$ cat src/rtl/dfr_matrix_multiply_if.sv
// Memory-side bus of the DFR output-layer multiplier:
// X and W read ports plus the Y write port.
interface dfr_matrix_multiply_if #(
    parameter int ADDR_WIDTH = 32,
    parameter int DATA_WIDTH = 32
);
    logic [ADDR_WIDTH-1:0] x_addr;
    logic [DATA_WIDTH-1:0] x_data;
    logic [ADDR_WIDTH-1:0] w_addr;
    logic [DATA_WIDTH-1:0] w_data;
    logic [ADDR_WIDTH-1:0] y_addr;
    logic [DATA_WIDTH-1:0] y_data;
    logic                  y_wen;

    modport master (
        output x_addr,
        input  x_data,
        output w_addr,
        input  w_data,
        output y_addr,
        output y_data,
        output y_wen
    );

    modport slave (
        input  x_addr,
        output x_data,
        input  w_addr,
        output w_data,
        input  y_addr,
        input  y_data,
        input  y_wen
    );
endinterface

$ cat src/rtl/dfr_matrix_multiply.sv
// DFR output layer: Y = X * W over external memories.
// Define DFR_MM_SATURATE_EN to saturate results instead of wrapping.
module dfr_matrix_multiply #(
    parameter int ADDR_WIDTH    = 32,
    parameter int DATA_WIDTH    = 32,
    parameter int X_ROWS        = 5,
    parameter int Y_COLS        = 5,
    parameter int X_COLS_Y_ROWS = 5
) (
    input  logic clk,
    input  logic rst,
    input  logic clr,
    input  logic start,
    output logic busy,
    output logic done,
    dfr_matrix_multiply_if.master mem
);
    localparam int K  = X_COLS_Y_ROWS;
    localparam int PW = 2 * DATA_WIDTH;
    localparam int AW = PW + $clog2(K + 1);

    localparam logic [ADDR_WIDTH-1:0] K_W    = ADDR_WIDTH'(K);
    localparam logic [ADDR_WIDTH-1:0] YC_W   = ADDR_WIDTH'(Y_COLS);
    localparam logic [ADDR_WIDTH-1:0] K_LAST = ADDR_WIDTH'(K - 1);
    localparam logic [ADDR_WIDTH-1:0] I_LAST = ADDR_WIDTH'(X_ROWS - 1);
    localparam logic [ADDR_WIDTH-1:0] J_LAST = ADDR_WIDTH'(Y_COLS - 1);

    typedef enum logic [1:0] {
        IDLE,
        RUN,
        DRAIN,
        WRITE
    } state_t;

    state_t state, state_n;

    logic [ADDR_WIDTH-1:0] i, j, k;
    logic [ADDR_WIDTH-1:0] x_q, w_q;
    logic [ADDR_WIDTH-1:0] x_cur, w_cur;
    logic signed [AW-1:0]  acc;
    logic signed [PW-1:0]  prod;
    logic signed [AW-1:0]  prod_ext;
    logic [DATA_WIDTH-1:0] result;
    logic                  pipe;
    logic                  last_elem;

    assign x_cur     = i * K_W + k;
    assign w_cur     = k * YC_W + j;
    assign last_elem = (i == I_LAST) && (j == J_LAST);

    assign prod     = $signed(mem.x_data) * $signed(mem.w_data);
    assign prod_ext = {{(AW - PW){prod[PW-1]}}, prod};

`ifdef DFR_MM_SATURATE_EN
    localparam logic signed [AW-1:0] SAT_MAX =
        {{(AW - DATA_WIDTH + 1){1'b0}}, {(DATA_WIDTH - 1){1'b1}}};
    localparam logic signed [AW-1:0] SAT_MIN =
        {{(AW - DATA_WIDTH + 1){1'b1}}, {(DATA_WIDTH - 1){1'b0}}};

    always_comb begin
        result = acc[DATA_WIDTH-1:0];
        if (acc > SAT_MAX) begin
            result = SAT_MAX[DATA_WIDTH-1:0];
        end else if (acc < SAT_MIN) begin
            result = SAT_MIN[DATA_WIDTH-1:0];
        end
    end
`else
    assign result = acc[DATA_WIDTH-1:0];
`endif

    always_ff @(posedge clk or negedge rst) begin
        if (!rst) begin
            state <= IDLE;
        end else begin
            state <= state_n;
        end
    end

    // Addresses are live in RUN and otherwise hold the last issued pair.
    always_comb begin
        state_n    = state;
        mem.x_addr = x_q;
        mem.w_addr = w_q;
        mem.y_wen  = 1'b0;
        mem.y_addr = '0;
        mem.y_data = '0;
        unique case (state)
            IDLE: begin
                if (start) state_n = RUN;
            end
            RUN: begin
                mem.x_addr = x_cur;
                mem.w_addr = w_cur;
                if (k == K_LAST) state_n = DRAIN;
            end
            DRAIN: begin
                state_n = WRITE;
            end
            WRITE: begin
                mem.y_wen  = 1'b1;
                mem.y_addr = i * YC_W + j;
                mem.y_data = result;
                state_n    = last_elem ? IDLE : RUN;
            end
            default: state_n = IDLE;
        endcase
        if (clr) state_n = IDLE;
    end

    always_ff @(posedge clk or negedge rst) begin
        if (!rst) begin
            i    <= '0;
            j    <= '0;
            k    <= '0;
            x_q  <= '0;
            w_q  <= '0;
            acc  <= '0;
            pipe <= 1'b0;
            busy <= 1'b0;
            done <= 1'b0;
        end else if (clr) begin
            i    <= '0;
            j    <= '0;
            k    <= '0;
            x_q  <= '0;
            w_q  <= '0;
            acc  <= '0;
            pipe <= 1'b0;
            busy <= 1'b0;
            done <= 1'b0;
        end else begin
            pipe <= (state == RUN);
            done <= 1'b0;
            unique case (state)
                IDLE: begin
                    if (start) begin
                        i    <= '0;
                        j    <= '0;
                        k    <= '0;
                        acc  <= '0;
                        busy <= 1'b1;
                    end
                end
                RUN: begin
                    x_q <= x_cur;
                    w_q <= w_cur;
                    k   <= k + 1'b1;
                    if (pipe) acc <= acc + prod_ext;
                end
                DRAIN: begin
                    if (pipe) acc <= acc + prod_ext;
                end
                WRITE: begin
                    acc <= '0;
                    k   <= '0;
                    if (j == J_LAST) begin
                        j <= '0;
                        i <= i + 1'b1;
                    end else begin
                        j <= j + 1'b1;
                    end
                    if (last_elem) begin
                        i    <= '0;
                        busy <= 1'b0;
                        done <= 1'b1;
                    end
                end
                default: ;
            endcase
        end
    end
endmodule

$ cat src/flat_wrapper.sv
// flat-port wrapper written by rule: the top's interface ports become plain ports
module dfr_matrix_multiply_flat 
#(
    parameter int ADDR_WIDTH    = 32,
    parameter int DATA_WIDTH    = 32,
    parameter int X_ROWS        = 5,
    parameter int Y_COLS        = 5,
    parameter int X_COLS_Y_ROWS = 5
)
  (clk, rst, clr, start, busy, done, mem_x_addr, mem_x_data, mem_w_addr, mem_w_data, mem_y_addr, mem_y_data, mem_y_wen);
  dfr_matrix_multiply_if #(.ADDR_WIDTH(ADDR_WIDTH), .DATA_WIDTH(DATA_WIDTH)) mem_i ();
  input  logic clk;
  input  logic rst;
  input  logic clr;
  input  logic start;
  output logic busy;
  output logic done;
  output wire logic [$bits(mem_i.x_addr)-1:0] mem_x_addr;
  input wire logic [$bits(mem_i.x_data)-1:0] mem_x_data;
  output wire logic [$bits(mem_i.w_addr)-1:0] mem_w_addr;
  input wire logic [$bits(mem_i.w_data)-1:0] mem_w_data;
  output wire logic [$bits(mem_i.y_addr)-1:0] mem_y_addr;
  output wire logic [$bits(mem_i.y_data)-1:0] mem_y_data;
  output wire logic [$bits(mem_i.y_wen)-1:0] mem_y_wen;
  assign mem_x_addr = mem_i.x_addr;
  assign mem_i.x_data = mem_x_data;
  assign mem_w_addr = mem_i.w_addr;
  assign mem_i.w_data = mem_w_data;
  assign mem_y_addr = mem_i.y_addr;
  assign mem_y_data = mem_i.y_data;
  assign mem_y_wen = mem_i.y_wen;
  dfr_matrix_multiply #(.ADDR_WIDTH(ADDR_WIDTH), .DATA_WIDTH(DATA_WIDTH), .X_ROWS(X_ROWS), .Y_COLS(Y_COLS), .X_COLS_Y_ROWS(X_COLS_Y_ROWS)) u_core (.clk(clk), .rst(rst), .clr(clr), .start(start), .busy(busy), .done(done), .mem(mem_i));
endmodule
$ cat config.mk
export PLATFORM = ihp-sg13g2
export DESIGN_NAME = dfr_matrix_multiply_flat
export DESIGN_NICKNAME = d
export VERILOG_FILES = /design/src/rtl/dfr_matrix_multiply_if.sv /design/src/rtl/dfr_matrix_multiply.sv /design/src/flat_wrapper.sv
export SDC_FILE = /design/constraint.sdc
export NUM_CORES = 2
export LEC_CHECK = 0
export ABC_AREA = 1
export BUFFER_PORTS_ARGS = -buffer_cell sg13g2_buf_1
export CAP_MARGIN = 20
export CORE_MARGIN = 18
export CORE_UTILIZATION = 40
export DETAILED_ROUTE_END_ITERATION = 8
export SLEW_MARGIN = 20
export SYNTH_ARGS = -nofsm -noshare
export SYNTH_HDL_FRONTEND = slang
export SYNTH_SLANG_ARGS = --single-unit
$ cat constraint.sdc
create_clock -name clk -period 10.75 [get_ports clk]
set_input_delay 1.075 -clock clk [delete_from_list [all_inputs] [get_ports clk]]
set_output_delay 1.075 -clock clk [all_outputs]
set_load 0.1 [all_outputs]
==> key figures <==
Synthesis
  • #FFs+latches synth: 197
  • Simple-gate portion of the synthesized area: 36.4%
  • Syn nets: 5991
  • Post-synth top area share: 14.8%
  • Largest family of logic cells by synthesized area: simple AND/OR/NAND/NOR gates
  • Top cells by count, synth: 1315 x nand2_1, 625 x xnor2_1, 623 x inv_1, 572 x nor2_1, 457 x xor2_1
  • Area leader, netlist: dfrbpq_1
  • Sequential element share of the synthesized area: 14.8%
  • Count leader, synth: nand2_1
  • Synth area leaders: dfrbpq_1 15%, nand2_1 15%, xnor2_1 14%, xor2_1 10%, nor2_1 6.4%
  • XOR/XNOR Fraction of Synth Area: 24.1%
  • YS warnings: 1
  • Cell Area, Synth: 65200 sq um
  • Top FF cell, synth: dfrbpq_1
  • Syn Inst Count: 5923
  • Library cells used by synthesis: 38
  • Multiplexer share of the synthesized area: 0%
  • Mapped Avg Cell Area: 11.0 sq um
  • Complex-gate fraction of the synthesized area: 11.4%

Timing
  • Slew HR: 79.1%
  • Clock skew: 0.0416 ns
  • Setup_tns: 0 ns
  • Min Tclk post-route: 5.89 ns
  • Worst hold margin: 0.303 ns
  • FMAX: 170 MHz
  • Final hold viol count: 0
  • Final Setup Violations: 0
  • Slew @ Worst Pin: 0.524 ns
  • Slew Viols, Final: 0
  • RSZ-0062 raised after global routing: no
  • Max-fanout violation count: 1
  • Final period util: 54.8%

Critical path
  • CP max stage delay: 0.35 ns
  • CP arrival: 4.82 ns
  • Worst Setup Start Kind: flop
  • CP required: 9.68 ns
  • Worst setup path class: flop to output pin
  • Slowest-stage cell, CP: buf_1
  • CP most frequent cell: nand2_1
  • CP Capture Type: output pin
  • CP Max Fanout: 8

Cells and area
  • Fill cell count: 10800
  • Layout area overhead: 0.426%
  • Antenna fix cells: 0
  • Share of cells above drive strength 1: 5.06%
  • Layout Nets: 6166

Floorplanning
  • Die ar.: 193000 sq um
  • Core area: 162000 sq um
  • IO Pins: 199
  • Std cell rows: 106
  • Die Ht: 440 um
  • Initial core utilization: 40.4%
  • Horiz. Die Dim: 440 um
  • # Taps: 0

Clocking
  • Setup Fix Bufs, Post-CTS: 0
  • CTS clk-pin slew, worst paths: 0.02 ns
  • H-tree depth: 5
  • Clock Latency Late Sink: 0.33 ns
  • Post-cts sizing count: 0
  • Hold_buf cts: 0
  • CTS tree: built
  • Root Buffer: buf_16
  • CTS max path bufs: 3
  • CTS Buf Count: 49
  • Clock sinks: 197

Placed design
  • Number of buffers added on ports: 198
  • GP Congestion: 0.493
  • DPL Wire Length: 117000 um

Drt
  • TritonRoute pass-1 iters: 5
  • WL per Instance: 22.2 um
  • Initial DRC count: 1687
  • Total number of vias: 34800
  • Routed WL: 135000 um
  • # DRC: 0
  • Metal4 Wirelength: 4540 um
  • Vias/cell: 5.70
  • Antenna violation net count after detailed routing: 0
  • Top Layer Used: Metal5
  • Metal3 wire len: 56900 um
  • WL Metal2: 73800 um

Global routing
  • Total grt overflow: 0
  • Largest net degree at the start of global routing: 17
  • Global-route wire length before repair: 214000 um
  • Initial antenna violation count: 0
  • Vias in the first global route: 34200
  • Overall global routing resource usage: 8.98%

Status
  • Status: finished with violations
  • Violated checks: fanout limit

Run
  • Maxcap violations: 0

Hold path
  • Min-delay worst type: flop to flop
==> cells by family after synthesis <==
kind of cell           Yosys count
AND/OR/NAND/NOR               2913
XOR/XNOR                      1082
buffers and inverters          949
AO/OA/AOI/OAI                  782
flip-flops                     197
==> area by class of cell <==
class	instances	area, sq um	area share (%)
clock inverter	5	27.2	0.0416
sequential	197	9650	14.7
inverter	657	3690	5.63
multi-input combinational	4777	46900	71.6
clock buffer	49	2220	3.39
timing repair buffer	416	3020	4.61
==> worst max-delay path, delay by kind of cell (launching register included) <==
family	cells	cell delay (ns)
xor+xnor	4	0.46
flops	1	0.33
compound gates	5	0.58
simple gates	34	2.68
buf+inv	2	0.42
==> layer usage <==
layer | up-vias | GRT usage [%]
Metal2 | 15400 | 22.7
Metal3 | 592 | 13.9
Metal1 | 18800 | -
Metal5 | - | 0
Metal4 | 2 | 0.131
==> layout by cell type, fill, tap and decap left out, drive strengths merged, types with 2 or more instances in the layout <==
master,count
a21o,54
nor2b,155
nand3,206
dfrbpq,197
or2,17
xor2,457
a221oi,2
and2,76
nand2,1483
nand4,19
nor4,20
a21oi,443
inv,662
xnor2,625
a22oi,48
and3,5
nand2b,198
nand3b,41
o21ai,235
nor3,97
buf,465
nor2,595
==> stage by stage <==
stage	cells	worst slack, ns	util [%]	instance area, sq um
after floorplan	5923	5.66	-	65200
after global placement	6047	5.28	39.1	63200
after detailed placement	6047	5.17	39.1	63200
after CTS	6101	4.76	40.5	65500
after global routing	6101	4.04	40.5	65500
final	6101	4.86	40.5	65500
==> state kept, by name, indices dropped and copies added (netlist names) <==
| name | count |
|---|---|
| u_core.acc | 32 |
| u_core.busy | 1 |
| u_core.done | 1 |
| u_core.i | 32 |
| u_core.j | 32 |
| u_core.k | 32 |
| u_core.pipe | 1 |
| u_core.state | 2 |
| u_core.w_q | 32 |
| u_core.x_q | 32 |
==> worst paths after layout <==
| path | depth (start not counted) | end | slack, ns | startpoint |
|---|---|---|---|---|
| min in group asynchronous | 1 | u_core.x_q[12]$_DFF_PN0_ | 1.12 | rst |
| setup / recovery | 45 | mem_w_addr[31] | 4.86 | u_core.k[2]$_DFFE_PN0P_ |
| setup reg to reg | 44 | u_core.w_q[31]$_DFF_PN0_ | 6.46 | u_core.k[2]$_DFFE_PN0P_ |
| hold / removal | 2 | u_core.w_q[16]$_DFF_PN0_ | 0.30 | u_core.w_q[16]$_DFF_PN0_ |
| hold reg to reg | 2 | u_core.w_q[16]$_DFF_PN0_ | 0.30 | u_core.w_q[16]$_DFF_PN0_ |
| max in group asynchronous | 9 | u_core.acc[1]$_DFFE_PN0P_ | 7.49 | rst |
Power is left out: the tool's default activity adds up to more than one toggle a clock period on the data nets, which glitch-free logic cannot reach.
